[config.mk]
export PLATFORM = ihp-sg13g2
export DESIGN_NAME = pulse_meas
export DESIGN_NICKNAME = d
export VERILOG_FILES = /design/src/rtl/pulse_meas_pkg.sv /design/src/rtl/pm_sync_edge.sv /design/src/rtl/pulse_meas.sv
export SDC_FILE = /design/constraint.sdc
export NUM_CORES = 1
export LEC_CHECK = 0
export BUFFER_PORTS_ARGS = -buffer_cell sg13g2_buf_2
export CORE_UTILIZATION = 25
export DETAILED_ROUTE_END_ITERATION = 8
export PLACE_DENSITY = 0.43
export SYNTH_ARGS = -nofsm -noshare
export SYNTH_HDL_FRONTEND = slang
export SYNTH_SLANG_ARGS = --single-unit
[constraint.sdc]
create_clock -name wb_clk_i -period 3.4 [get_ports wb_clk_i]
set_clock_uncertainty 0.15 [all_clocks]
set_input_delay 0.85 -clock wb_clk_i [delete_from_list [all_inputs] [get_ports wb_clk_i]]
set_output_delay 0.85 -clock wb_clk_i [all_outputs]
set_load 0.02 [all_outputs]
[src/rtl/pulse_meas_pkg.sv]
// Shared types and constants for the pulse_meas block.
// The optional idle-edge timeout is enabled by defining PULSE_MEAS_TIMEOUT_EN.
package pulse_meas_pkg;

    typedef enum logic [2:0] {
        IDLE   = 3'd0,
        WAIT_R = 3'd1,
        HIGH   = 3'd2,
        LOW    = 3'd3,
        DONE   = 3'd4
    } state_t;

    localparam int TIMEOUT_DEF = 1_000_000;

    // Saturation ceiling for a w-bit unsigned counter.
    function automatic logic [63:0] cnt_max(input int w);
        return (64'd1 << w) - 64'd1;
    endfunction

endpackage

[src/rtl/pm_sync_edge.sv]
// Synchronizer for an asynchronous input followed by a registered edge detector.
// lvl, rise and fall are mutually aligned and lag the input by SYNC_STG+1 clocks.
module pm_sync_edge #(
    parameter int SYNC_STG = 2
) (
    input  logic i_clk,
    input  logic i_rst,
    input  logic i_d,
    output logic o_lvl,
    output logic o_rise,
    output logic o_fall
);
    logic [SYNC_STG-1:0] r_sync;
    logic                r_prev;
    logic                r_rise;
    logic                r_fall;
    logic                w_sync;

    assign w_sync = r_sync[SYNC_STG-1];

    always_ff @(posedge i_clk or posedge i_rst) begin
        if (i_rst) begin
            r_sync <= '0;
            r_prev <= 1'b0;
            r_rise <= 1'b0;
            r_fall <= 1'b0;
        end else begin
            r_sync <= {r_sync[SYNC_STG-2:0], i_d};
            r_prev <= w_sync;
            r_rise <= w_sync & ~r_prev;
            r_fall <= ~w_sync & r_prev;
        end
    end

    assign o_lvl  = r_prev;
    assign o_rise = r_rise;
    assign o_fall = r_fall;

endmodule

[src/rtl/pulse_meas.sv]
// Measures one high time and one rise-to-rise period of pulse_i, reported with valid/ack.
// Define PULSE_MEAS_TIMEOUT_EN to end a stalled measurement after TIMEOUT edge-free clocks.
module pulse_meas
    import pulse_meas_pkg::*;
#(
    parameter int CNT_W    = 32,
    parameter int SYNC_STG = 2,
    parameter int TIMEOUT  = TIMEOUT_DEF
) (
    input  logic             wb_clk_i,
    input  logic             wb_rst_i,
    input  logic             pulse_i,
    input  logic             arm_i,
    input  logic             ack_i,
    output logic [CNT_W-1:0] high_cnt_o,
    output logic [CNT_W-1:0] period_cnt_o,
    output logic             valid_o,
    output logic             busy_o,
    output logic             ovf_o,
    output logic             timeout_o
);
    localparam logic [CNT_W-1:0] CNT_MAX = CNT_W'(cnt_max(CNT_W));

    if (!(SYNC_STG == 2 || SYNC_STG == 3) || TIMEOUT < 1) begin : g_param_chk
        $error("pulse_meas: SYNC_STG must be 2 or 3 and TIMEOUT positive");
    end

    state_t           r_state;
    logic [CNT_W-1:0] r_hcnt;
    logic [CNT_W-1:0] r_pcnt;
    logic [CNT_W-1:0] r_high;
    logic [CNT_W-1:0] r_period;
    logic             r_valid;
    logic             r_ovf;
    logic             w_lvl;
    logic             w_rise;
    logic             w_fall;
    logic             w_busy;
    logic             w_hsat;
    logic             w_psat;
    logic [CNT_W-1:0] w_hinc;
    logic [CNT_W-1:0] w_pinc;

    pm_sync_edge #(.SYNC_STG(SYNC_STG)) u_sync (
        .i_clk  (wb_clk_i),
        .i_rst  (wb_rst_i),
        .i_d    (pulse_i),
        .o_lvl  (w_lvl),
        .o_rise (w_rise),
        .o_fall (w_fall)
    );

    assign w_busy = (r_state == WAIT_R) || (r_state == HIGH) || (r_state == LOW);
    assign w_hsat = (r_hcnt == CNT_MAX);
    assign w_psat = (r_pcnt == CNT_MAX);
    assign w_hinc = w_hsat ? r_hcnt : r_hcnt + CNT_W'(1);
    assign w_pinc = w_psat ? r_pcnt : r_pcnt + CNT_W'(1);

`ifdef PULSE_MEAS_TIMEOUT_EN
    localparam int TMR_W = $clog2(TIMEOUT + 1);

    logic [TMR_W-1:0] r_tmr;
    logic             r_tmo;
    logic             w_tmo_hit;

    assign w_tmo_hit = (r_tmr == TMR_W'(TIMEOUT));

    // Clocks since arming or since the last synchronized edge.
    always_ff @(posedge wb_clk_i or posedge wb_rst_i) begin
        if (wb_rst_i)
            r_tmr <= '0;
        else if (!w_busy || w_rise || w_fall)
            r_tmr <= '0;
        else
            r_tmr <= r_tmr + TMR_W'(1);
    end

    assign timeout_o = r_tmo;
`else
    assign timeout_o = 1'b0;
`endif

    always_ff @(posedge wb_clk_i or posedge wb_rst_i) begin
        if (wb_rst_i) begin
            r_state  <= IDLE;
            r_hcnt   <= '0;
            r_pcnt   <= '0;
            r_high   <= '0;
            r_period <= '0;
            r_valid  <= 1'b0;
            r_ovf    <= 1'b0;
`ifdef PULSE_MEAS_TIMEOUT_EN
            r_tmo    <= 1'b0;
`endif
        end else begin
            unique case (r_state)
                IDLE: begin
                    if (arm_i) begin
                        r_state  <= WAIT_R;
                        r_hcnt   <= '0;
                        r_pcnt   <= '0;
                        r_high   <= '0;
                        r_period <= '0;
                        r_ovf    <= 1'b0;
`ifdef PULSE_MEAS_TIMEOUT_EN
                        r_tmo    <= 1'b0;
`endif
                    end
                end
                WAIT_R, HIGH, LOW: begin
                    if (!arm_i) begin
                        r_state <= IDLE;
`ifdef PULSE_MEAS_TIMEOUT_EN
                    end else if (w_tmo_hit) begin
                        r_state <= DONE;
                        r_valid <= 1'b1;
                        r_tmo   <= 1'b1;
`endif
                    end else if (r_state == WAIT_R) begin
                        if (w_rise) begin
                            r_state <= HIGH;
                            r_hcnt  <= CNT_W'(1);
                            r_pcnt  <= CNT_W'(1);
                        end
                    end else if (r_state == HIGH) begin
                        // lvl is already low on the fall cycle, so hcnt stops there.
                        r_pcnt <= w_pinc;
                        if (w_fall) begin
                            r_state <= LOW;
                            r_high  <= r_hcnt;
                            r_ovf   <= r_ovf | w_psat;
                        end else if (w_lvl) begin
                            r_hcnt <= w_hinc;
                            r_ovf  <= r_ovf | w_psat | w_hsat;
                        end else begin
                            r_ovf  <= r_ovf | w_psat;
                        end
                    end else begin
                        if (w_rise) begin
                            r_state  <= DONE;
                            r_period <= r_pcnt;
                            r_valid  <= 1'b1;
                        end else begin
                            r_pcnt <= w_pinc;
                            r_ovf  <= r_ovf | w_psat;
                        end
                    end
                end
                DONE: begin
                    if (ack_i) begin
                        r_state <= IDLE;
                        r_valid <= 1'b0;
                    end
                end
                default: r_state <= IDLE;
            endcase
        end
    end

    assign high_cnt_o   = r_high;
    assign period_cnt_o = r_period;
    assign valid_o      = r_valid;
    assign busy_o       = w_busy;
    assign ovf_o        = r_ovf;

endmodule

After elaboration in Yosys (flattened, before gate mapping)
Cells that the tools add are included.
{"block": "classes", "n_addsub": 2, "eq_ne": 24, "n_mux": 48, "n_bitwise": 6, "n_reduce_logical": 13}
{"op": "$mux W32", "n": 21}
{"op": "$pmux W32 S2", "n": 4}
{"op": "$add A32 B1 Y32 const B", "n": 2}
{"op": "$eq A32 B32 Y1 const B", "n": 2}
{"op": "$mux W3", "n": 8}
{"op": "$reduce_and A6 Y1", "n": 3}
{"op": "$reduce_and A5 Y1", "n": 3}
{"op": "$mux W1", "n": 12}
{"op": "$ne A2 B2 Y1 const B", "n": 6}
{"op": "$ne A3 B3 Y1 const B", "n": 4}
{"op": "$pmux W3 S3", "n": 1}
{"op": "$ne A4 B3 Y1 const B", "n": 2}
{"op": "$reduce_and A8 Y1", "n": 1}
{"op": "$eq A3 B2 Y1 const B", "n": 2}
{"op": "$ne A3 B2 Y1 const B", "n": 2}
{"op": "$ne A5 B4 Y1 const B", "n": 1}
{"op": "$ne A2 B1 Y1 const B", "n": 2}
{"op": "$ne A4 B4 Y1 const B", "n": 1}
{"op": "$pmux W1 S2", "n": 2}
{"op": "$reduce_bool A2 Y1", "n": 2}
{"op": "$eq A3 B1 Y1 const B", "n": 1}
{"op": "$eq A3 B3 Y1 const B", "n": 1}
{"op": "$logic_not A3 Y1", "n": 1}
{"op": "$reduce_or A3 Y1", "n": 1}
{"op": "4 further kinds", "n": 8}
{"block": "word_totals", "regBits": 138, "out_inout_bits": 68}

Longest topological paths before layout
Gate-level depths: netlist of run 1.
{"block": "depth", "ltp_word": 9, "mapped_depth": 9, "ltp_nobuf": 5}

Hierarchy
A second synthesis of run 1 with hierarchy kept.
{"block": "hier_totals", "hier_cells": 889, "hier_area_um2": 13543.4}
{"module": "pulse_meas", "n_inst": 1, "cells_per_inst": 881, "area_per_inst_um2": 13274.9}
{"module": "pm_sync_edge", "n_inst": 1, "cells_per_inst": 8, "area_per_inst_um2": 268.5}

Least setup slack after synthesis of run 1
Ideal clock, no wire load.
{"block": "synth_path", "kind": "in2reg", "from": "input port arm_i", "to": "register r_hcnt[18]", "setup_ns": 0.122, "t_arrival_ns": 1.758, "required_ns": 3.128, "setup_slack_ns": 1.370, "stages": 8, "path_buffers": 3, "path_cell_list": "nand2b_1 -> buf_4 -> a21oi_1 -> buf_2 -> nand2_2 -> buf_2 -> nor4_1 -> mux2_1"}
{"block": "synth_between", "elab_chain_cells": 2, "word_cells_on_any_way": 3, "cone_classes": "eq/ne: 2; reduce/logical: 1"}
{"item": "start, declared", "line": "pulse_meas.sv:13", "source": "input logic arm_i,"}
{"item": "$ne A2 B2 Y1 (no line)"}
{"item": "$reduce_and A8 Y1 (no line) *"}
{"item": "end signal, assigned", "line": "pulse_meas.sv:133", "source": "r_hcnt <= w_hinc;"}
{"item": "end, declared", "line": "pulse_meas.sv:29", "source": "logic [CNT_W-1:0] r_hcnt;"}
Mark *: on every way between the ends. The rest lies on a longest branch, timed or not.
A chain may end at the register's enable or synchronous reset.

Worst setup path after layout of run 1
{"block": "layout_path", "from": "register r_pcnt[2]", "to": "register r_pcnt[23]"}
{"block": "layout_between", "elab_chain_cells": 7, "word_cells_on_any_way": 8, "cone_classes": "add/sub: 1; eq/ne: 1; mux: 6"}
{"item": "start, declared", "line": "pulse_meas.sv:30", "source": "logic [CNT_W-1:0] r_pcnt;"}
{"item": "start signal, assigned", "line": "pulse_meas.sv:127", "source": "r_pcnt <= w_pinc;"}
{"item": "start signal, assigned", "line": "pulse_meas.sv:144", "source": "r_pcnt <= w_pinc;"}
{"item": "$add A32 B1 Y32 or $eq A32 B32 Y1 (tied branches)", "line": "pulse_meas.sv:57, pulse_meas.sv:55"}
{"item": "$mux W32 *", "line": "pulse_meas.sv:57", "source": "assign w_pinc = w_psat ? r_pcnt : r_pcnt + CNT_W'(1);"}
{"item": "$mux W32", "line": "pulse_meas.sv:139", "source": "if (w_rise) begin"}
{"item": "$mux W32 *", "line": "pulse_meas.sv:125", "source": "end else if (r_state == HIGH) begin"}
{"item": "$mux W32 *", "line": "pulse_meas.sv:119", "source": "end else if (r_state == WAIT_R) begin"}
{"item": "$mux W32 *", "line": "pulse_meas.sv:111", "source": "if (!arm_i) begin"}
{"item": "$pmux W32 S2 *", "line": "pulse_meas.sv:96", "source": "unique case (r_state)"}
Mark *: on every way between the ends. The rest lies on a longest branch, timed or not. The select of a mux whose other input is x is not followed.

==> metrics, run 1 <==
reg-to-reg startpoint=r_pcnt[2]; first-pass GRT wire length=46.56 mm; die footprint=0.07101 sq mm; Final Max Slew Viols=0; register bit total from synthesis=138; Hold Path Depth=0; Worst path slowest cell=nand4_1; Initial Util=25.58%; core box area=0.05236 sq mm; Synth area leaders=dfrbpq_1 (50%), nand2_1 (8.7%), o21ai_1 (6.0%); min-delay worst type=reg -> reg; Sw Ratio=18.53%; leading cell type in the layout, fill and taps excluded=nand2_1; Setup WS post-layout=1.174 ns; hold slack=0.04252 ns; drt drc=0; endpoints failing hold=0; CP Launch Type=flip-flop; CTS max path bufs=3; pin slew with the least headroom to its limit=0.6744 ns; initial antenna violation count=0; post-DP HPWL=21.84 mm; critical path peak fanout=8; crit-path max cell delay=0.51 ns; worst skew pair latency=0.37 ns; Gate Count Post-Synth=851; drt pass-1 iters=4; routability cong.=0.4670; Post-CTS Setup Bufs=0; GRT Total Usage=5.553%; Area growth syn-to-layout=15.31%; PD cells=303.0 mW/mm^2; Tcrit/Tclk final=65.47%; worst r2r dst=r_pcnt[23]; CTS tree=done; syn nets=856; crit path kind=reg -> reg; Worst Path Buf+Inv=1; Std-Cell Rows=60; Clock Tree Root=buf_8; worst path cell trace=nand4_1 > nor4_2 > nand4_1 > buf_1 > nand3_1 > a22oi_1; mean number of vias per cell=6.365; sequential power share=50.8%; Warnings, synthesis=1; Data required, critical path=3.48 ns; Port Buffers=71; Comb pwr share=6.0%; largest net degree at the start of global routing=17; post-cts resize count=0; global route overflow=0; Hold Startpoint=u_sync.r_sync[0]; peak supply drop=6535 uV; DR iter-0 viols=271; most frequent cells in the layout=nand2_1 (160), dfrbpq_1 (138), buf_1 (94), o21ai_1 (88), buf_2 (71); RSZ-0062 raised after global routing=false; CTS Hold Bufs=0; crit-path leading delay family=simple AND/OR/NAND/NOR gates; Clock Power Share=43.2%; Static Leak=2363 nW; antenna fix cells=0; DR vias=6314; post-place setup slack=0.9939 ns; register area share after synthesis=50.47%; Avg Inst Size Synth=15.74 sq um; outcome=finished with violations; Num CTS Buffers=49; cell area after synthesis=0.01340 sq mm; max-fanout violation count=1; Setup TNS=0 ns; CP Data Arrival Time=2.31 ns; CP endpoint kind=flip-flop; fin nets=989; Highest Clock Rate=0.4492 GHz; Maximum Capacitance Violations=0; post-route ant nets=0; CTS Sinks=138; cell-internal power=3.810 mW; number of I/O pins=73; slew margin rel.=73.11%; FF-to-FF path depth=6; failing checks=max-fanout violations; DR WL/cell=29.90 um; worst setup path start=r_pcnt[2]; r2r setup slk=1.17 ns; most used cell, CP=nand4_1; vias in the first global route=6769; TAP cells=0; clk slew on worst S/H paths=0.03 ns; die height=266.5 um; distinct cell type count after synthesis=34; H-tree depth=5; Hold EP=u_sync.r_sync[1]; final WL=29.66 mm; area share of the largest cell type after synthesis=50.47%; Die W=266.5 um; post-synth top area cell=dfrbpq_1; NetSw=0.8671 mW; final setup violating endpoints=0; post-layout minimum cycle time=2.226 ns; share of cells above drive strength 1=12.90%
-- cell usage after synthesis --
| cell type | count |
|---|---|
| nand2_1 | 160 |
| dfrbpq_1 | 138 |
| o21ai_1 | 88 |
| nor2_1 | 53 |
| buf_1 | 49 |
| nand3_1 | 42 |
| inv_1 | 40 |
| nand4_1 | 34 |
| nor2b_1 | 33 |
| mux2_1 | 29 |
| a22oi_1 | 25 |
| nor3_1 | 24 |
| buf_2 | 22 |
| a21oi_1 | 21 |
| nor4_1 | 16 |
| and4_1 | 13 |
| and2_1 | 11 |
| a21o_1 | 6 |
| buf_4 | 5 |
| buf_8 | 5 |
| nand2b_1 | 5 |
| nand3b_1 | 5 |
| and3_1 | 4 |
| or2_1 | 4 |
| or4_1 | 4 |
| nor4_2 | 3 |
| a221oi_1 | 2 |
| buf_16 | 2 |
| nor2_2 | 2 |
| xnor2_1 | 2 |
| nand2_2 | 1 |
| or2_2 | 1 |
| or3_1 | 1 |
| tielo | 1 |
-- power by group through the flow --
stage	Clock (mW)	Sequential, mW	Combinational, mW
5_1_grt	2.14	2.39	0.322
4_1_cts	2.06	2.38	0.289
3_3_place_gp	0	2.40	0.287
2_1_floorplan	0	2.39	0.197
6_report	2.02	2.38	0.282
3_5_place_dp	0	2.40	0.288
-- kinds of logic (layout without fill, tap and decap cells) --
| group | after synthesis | in the layout | synth area share (%) |
|---|---|---|---|
| simple gates | 416 | 416 | 27.27 |
| compound gates | 142 | 142 | 10.19 |
| flops | 138 | 138 | 50.47 |
| buf+inv | 123 | 264 | 7.870 |
| mux | 29 | 29 | 3.928 |
| xor+xnor | 2 | 2 | 0.2167 |
| other cells | 1 | 1 | 0.05418 |
-- final cells by class --
class / instances / area, sq um
clock buffer: 49 / 1504
fill: 3584 / 36920
sequential: 138 / 6760
clock inverter: 10 / 54.43
tie: 1 / 7.258
multi-input combinational: 589 / 5574
timing repair buffer: 165 / 1326
inverter: 40 / 219.5
-- through the flow --
step | total power, mW | cell area [sq um] | instances | util, %
after global routing | 4.850 | 15450 | 992 | 29.50
after CTS | 4.725 | 15450 | 992 | 29.50
final | 4.680 | 15450 | 992 | 29.50
after global placement | 2.685 | 13890 | 933 | 26.52
after floorplan | 2.590 | 13400 | 851 | -
after detailed placement | 2.686 | 13890 | 933 | 26.52
-- flip-flops by register name, indices dropped and copies added (netlist names) --
signal	cells
r_hcnt	32
u_sync.r_sync	2
r_pcnt	32
r_state	3
u_sync.o_rise	1
period_cnt_o	32
valid_o	1
ovf_o	1
high_cnt_o	32
u_sync.o_fall	1
u_sync.o_lvl	1
-- how the worst max path moves through the flow --
stage,to,slack [ns],depth (start not counted)
after CTS,r_pcnt[6],1.15,6
after global routing,r_pcnt[6],0.92,6
after global placement,r_hcnt[5],1.02,7
final,r_pcnt[23],1.17,6
after floorplan,high_cnt_o[0],0.99,1
after detailed placement,r_hcnt[1],0.99,7
-- metal layers --
layer | up-vias | part of all wire [%] | wire [um] | GRT usage (%)
Metal5 | - | 0.091 | 27 | 0
Metal4 | 3 | 1.2 | 349 | 0
Metal3 | 56 | 49 | 14540 | 9.805
Metal2 | 2973 | 50 | 14740 | 12.65
Metal1 | 3282 | - | - | -
(Power assumes the default switching activity.)
==> run 2, diff against run 1 <==
==> constraint.sdc (replaced) <==
create_clock -name wb_clk_i -period 1.8 [get_ports wb_clk_i]
set_clock_uncertainty 0.15 [all_clocks]
set_input_delay 0.45 -clock wb_clk_i [delete_from_list [all_inputs] [get_ports wb_clk_i]]
set_output_delay 0.45 -clock wb_clk_i [all_outputs]
set_load 0.02 [all_outputs]
==> metrics, run 2 (synthesized netlist as in run 1, its figures left out) <==
Worst Path Buf+Inv=1 (unchanged); most frequent cells in the layout=nand2_1 (160), dfrbpq_1 (137), buf_1 (103), buf_2 (90), o21ai_1 (88); DR WL/cell=28.88 um (-3.4%); Worst path slowest cell=nand4_1; endpoints failing hold=0 (unchanged); r2r setup slk=0.12 ns (-1.06 ns); crit path kind=reg -> reg; post-layout minimum cycle time=1.683 ns (-0.5433 ns); Cell Count Post-Placement=979 (+4.9%); reg-to-reg startpoint=r_hcnt[11]; crit-path max cell delay=0.29 ns (-0.22 ns); drt drc=0 (unchanged); Hold Startpoint=u_sync.r_sync[0]; routability cong.=0.4666 (about the same); worst path cell trace=and3_1 > nand4_1 > nor4_2 > buf_1 > nor4_1 > mux2_1; drt pass-1 iters=4 (unchanged); Final Max Slew Viols=0 (unchanged); RSZ-0062 raised after global routing=false; die height=266.5 um (unchanged); failing checks=max-fanout violations; antenna fix cells=0 (unchanged); pin slew with the least headroom to its limit=0.3169 ns (-0.3575 ns); leading cell type in the layout, fill and taps excluded=nand2_1; number of I/O pins=73 (unchanged); Data required, critical path=1.90 ns (-1.58 ns); post-DP HPWL=22.81 mm (+4.4%); Area growth syn-to-layout=19.83%; outcome=finished with violations; mean number of vias per cell=6.117 (-3.9%); Hold Path Depth=0 (unchanged); PD cells=554.7 mW/mm^2 (+83%); first-pass GRT wire length=47.08 mm (+1.1%); Multi-input gate area=0.005577 sq mm (about the same); CP Data Arrival Time=1.79 ns (-0.52 ns); critical path peak fanout=8 (unchanged); post-layout util=30.65% (+1.2 points); post-route ant nets=0 (unchanged); share of cells above drive strength 1=16.07% (+3.2 points); max-fanout violation count=1 (unchanged); Maximum Capacitance Violations=0 (unchanged); min-delay worst type=reg -> reg; Die W=266.5 um (unchanged); Num CTS Buffers=49 (unchanged); Initial Util=25.58% (unchanged); filler instances=3486 (-2.7%); Setup TNS=0 ns (unchanged); final WL=30.00 mm (+1.2%); CP endpoint kind=flip-flop; slew margin rel.=87.36% (+14 points); vias in the first global route=6687 (-1.2%); Highest Clock Rate=0.5943 GHz (+32%); DR vias=6356 (+0.67%); fin cells=1039 (+4.7%); peak supply drop=9697 uV (+48%); global route overflow=0 (unchanged); Port Buffers=71 (unchanged); TAP cells=0 (unchanged); clk slew on worst S/H paths=0.03 ns (about the same); DR iter-0 viols=260 (-4.1%); initial antenna violation count=0 (unchanged); FF-to-FF path depth=6 (unchanged); crit-path leading delay family=simple AND/OR/NAND/NOR gates; Tcrit/Tclk final=93.49% (+28 points); worst r2r dst=r_hcnt[14]; Std-Cell Rows=60 (unchanged); worst skew pair latency=0.37 ns (about the same); CTS max path bufs=3 (unchanged); core box area=0.05236 sq mm (unchanged); largest net degree at the start of global routing=17 (unchanged); GRT Total Usage=5.646% (+0.093 points); Static Leak=2353 nW (-0.41%); total power=8.905 mW (+90%); Clock Tree Root=buf_8; sequential cell area=0.006762 sq mm (about the same); Hold EP=u_sync.r_sync[1]; H-tree depth=5 (unchanged); CTS tree=done; CTS Sinks=138 (unchanged); CP Launch Type=flip-flop; fin nets=1036 (+4.8%); final setup violating endpoints=0 (unchanged); die footprint=0.07101 sq mm (unchanged)
## run 2: where the power goes
part | switching (mW) | total (mW) | internal, mW
combinational | 0.403 | 0.619 | 0.216
sequential | 0.0878 | 4.47 | 4.38
clock | 1.16 | 3.81 | 2.65
## run 2: final cells by class
| type | count | share of cell area, % |
|---|---|---|
| clock inverters | 10 | 0.3391 |
| flip-flops and latches | 138 | 42.13 |
| multi-input cells | 589 | 34.75 |
| tie cells | 1 | 0.04521 |
| clock buffers | 49 | 9.370 |
| inverters | 40 | 1.390 |
| repair buffers | 212 | 11.98 |
## run 2: what timing repair did
| item | in CTS | in global routing |
|---|---|---|
| hold buffers | 1 | 0 |
| setup buffers | 0 | 0 |
| resized for setup | 2 | 0 |
| endpoints found under the hold margin | 1 | 0 |
| endpoints found under the setup margin | 1 | 0 |
## run 2: worst max-delay path by stage
stage               start          to  slack, ns  cells past startpoint
6_report       r_hcnt[11]  r_hcnt[14]       0.12                      6
5_1_grt        r_state[0]      busy_o      0.007                      4
4_1_cts        r_state[1]      busy_o       0.07                      4
3_5_place_dp        arm_i  r_hcnt[14]       0.03                      7
3_3_place_gp        arm_i  r_hcnt[10]       0.03                      8
2_1_floorplan       arm_i  r_hcnt[18]       0.17                      8
## run 2: metrics by stage
stage	hold slack (ns)	cell area, sq um	worst slack [ns]
6_report	0.04139	16050	0.1172
5_1_grt	0.05011	16050	0.006704
4_1_cts	0.04198	16050	0.06553
3_5_place_dp	0.03422	14470	0.03232
3_3_place_gp	0.03577	14470	0.03475
2_1_floorplan	0.03358	13400	0.1699
## run 2: layer usage
layer | vias up | wire length (um) | global-route usage, %
Metal5 | - | 4 | 0
Metal4 | 2 | 336 | 0
Metal3 | 84 | 14620 | 9.805
Metal2 | 2880 | 15040 | 13.07
Metal1 | 3390 | - | -
==> run 3, diff against run 2 <==
--- a/config.mk
+++ b/config.mk
@@ -5,10 +5,11 @@
 export SDC_FILE = /design/constraint.sdc
 export NUM_CORES = 1
 export LEC_CHECK = 0
-export BUFFER_PORTS_ARGS = -buffer_cell sg13g2_buf_2
+export BUFFER_PORTS_ARGS = -buffer_cell sg13g2_buf_1
 export CORE_UTILIZATION = 25
 export DETAILED_ROUTE_END_ITERATION = 8
 export PLACE_DENSITY = 0.43
 export SYNTH_ARGS = -nofsm -noshare
 export SYNTH_HDL_FRONTEND = slang
 export SYNTH_SLANG_ARGS = --single-unit
+export TNS_END_PERCENT = 1
==> metrics, run 3 (synthesized netlist as in run 1, its figures left out) <==
outcome=finished with violations; failing checks=max-fanout violations; Hold Startpoint=u_sync.r_sync[0]; slew margin rel.=87.08% (-0.29 points); Hold EP=u_sync.r_sync[1]; post-route ant nets=0 (unchanged); pin slew with the least headroom to its limit=0.3241 ns (+0.007174 ns); CTS Sinks=138 (unchanged); Num CTS Buffers=49 (unchanged); final setup violating endpoints=0 (unchanged); PD cells=558.3 mW/mm^2 (+0.64%); max-fanout violation count=1 (unchanged); vias in the first global route=6828 (+2.1%); antenna fix cells=0 (unchanged); RSZ-0062 raised after global routing=true; most frequent cells in the layout=buf_1 (175), nand2_1 (160), dfrbpq_1 (137), o21ai_1 (88), nor2_1 (51); core box area=0.05236 sq mm (unchanged); first-pass GRT wire length=46.91 mm (-0.37%); placed cell areas=0.01431 sq mm (-1.1%); GRT Total Usage=5.598% (-0.048 points); DR vias=6409 (+0.83%); Maximum Capacitance Violations=0 (unchanged); Cell Count Post-Placement=983 (+0.41%); Die W=266.5 um (unchanged); post-layout util=30.36% (-0.30 points); crit-path leading delay family=simple AND/OR/NAND/NOR gates; Setup TNS=0 ns (unchanged); Hold Path Depth=0 (unchanged); CP Launch Type=flip-flop; Static Leak=2341 nW (-0.55%); design area=0.01590 sq mm (-0.97%); die footprint=0.07101 sq mm (unchanged); mean number of vias per cell=6.145 (+0.45%); die height=266.5 um (unchanged); post-layout minimum cycle time=1.692 ns (+0.009649 ns); total power=8.875 mW (-0.34%); number of I/O pins=73 (unchanged); routability cong.=0.4658 (-0.17%); Initial Util=25.58% (unchanged); post-DP HPWL=22.66 mm (-0.65%); DR iter-0 viols=278 (+6.9%); Std-Cell Rows=60 (unchanged); Port Buffers=71 (unchanged); Worst Path Buf+Inv=1 (unchanged); CP endpoint kind=flip-flop; Highest Clock Rate=0.5909 GHz (-0.57%); H-tree depth=5 (unchanged); FF-to-FF path depth=6 (unchanged); crit path kind=reg -> reg; critical path peak fanout=6 (-2); largest net degree at the start of global routing=17 (unchanged); share of cells above drive strength 1=9.588% (-6.5 points); drt drc=0 (unchanged); final WL=29.81 mm (-0.64%); drt pass-1 iters=4 (unchanged); fin nets=1040 (+0.39%); crit-path max cell delay=0.26 ns (-0.03 ns); Final Max Slew Viols=0 (unchanged); worst path cell trace=and4_1 > nand4_1 > nor4_2 > buf_1 > nor4_1 > mux2_1; Area growth syn-to-layout=18.66%; CTS max path bufs=3 (unchanged); DR WL/cell=28.58 um (-1.0%); initial antenna violation count=0 (unchanged); Data required, critical path=1.91 ns (about the same); worst skew pair latency=0.38 ns (about the same); CTS tree=done; Tcrit/Tclk final=94.02% (+0.54 points); TAP cells=0 (unchanged); r2r setup slk=0.11 ns (about the same); CP Data Arrival Time=1.80 ns (about the same); fin cells=1043 (+0.38%); min-delay worst type=reg -> reg; worst setup path start=r_hcnt[5]; Clock Tree Root=buf_8; endpoints failing hold=0 (unchanged); clk slew on worst S/H paths=0.02 ns (about the same); leading cell type in the layout, fill and taps excluded=buf_1; reg-to-reg startpoint=r_hcnt[5]; worst r2r dst=r_hcnt[13]; Worst path slowest cell=nand4_1; global route overflow=0 (unchanged); peak supply drop=6686 uV (-31%)
==> run 3: area by class of cell <==
type | count | area, sq um
Clock buffer | 49 | 1504
Clock inverter | 10 | 54.43
Fill cell | 3562 | 36470
Inverter | 40 | 223.2
Multi-Input combinational cell | 589 | 5581
Sequential cell | 138 | 6762
Tie cell | 1 | 7.258
Timing Repair Buffer | 216 | 1764
==> run 3: worst max path at each step <==
stage	endpoint	cells after the start
2_1_floorplan	r_hcnt[18]	8
5_1_grt	r_hcnt[14]	6
3_5_place_dp	r_hcnt[13]	7
6_report	r_hcnt[13]	6
3_3_place_gp	r_hcnt[14]	7
4_1_cts	busy_o	4
==> run 3: per-stage QoR <==
step / hold slack (ns) / setup WS (ns)
floorplan: 0.03358 / 0.1699
global placement: 0.03378 / 0.06516
detailed placement: 0.03586 / 0.01419
CTS: 0.04311 / 0.06686
global route: 0.04809 / -0.002735
finish: 0.04245 / 0.1076
==> run 3: worst reg2reg max path: stages (launching register included) <==
cell	delay, ns
dfrbpq_1	0.24
and4_1	0.24
nand4_1	0.26
nor4_2	0.25
buf_1	0.19
nor4_1	0.10
mux2_1	0.14
==> run 3: routing by layer <==
metal | wire, um | vias to the layer above | global-route usage [%]
Metal1 | - | 3403 | -
Metal2 | 14920 | 2930 | 12.83
Metal4 | 393 | 0 | 0
Metal3 | 14500 | 76 | 9.829
Metal5 | 0 | - | 0
==> run 3: power by group <==
group	switching, mW	internal (mW)
Sequential	0.0905	4.38
Clock	1.17	2.65
Combinational	0.391	0.190
==> run 3: timing repair <==
action,in CTS,in global routing
hold endpoints to repair,1,0
setup buffers,0,0
hold buffers,1,0
gates resized for setup,2,1
setup endpoints to repair,1,2
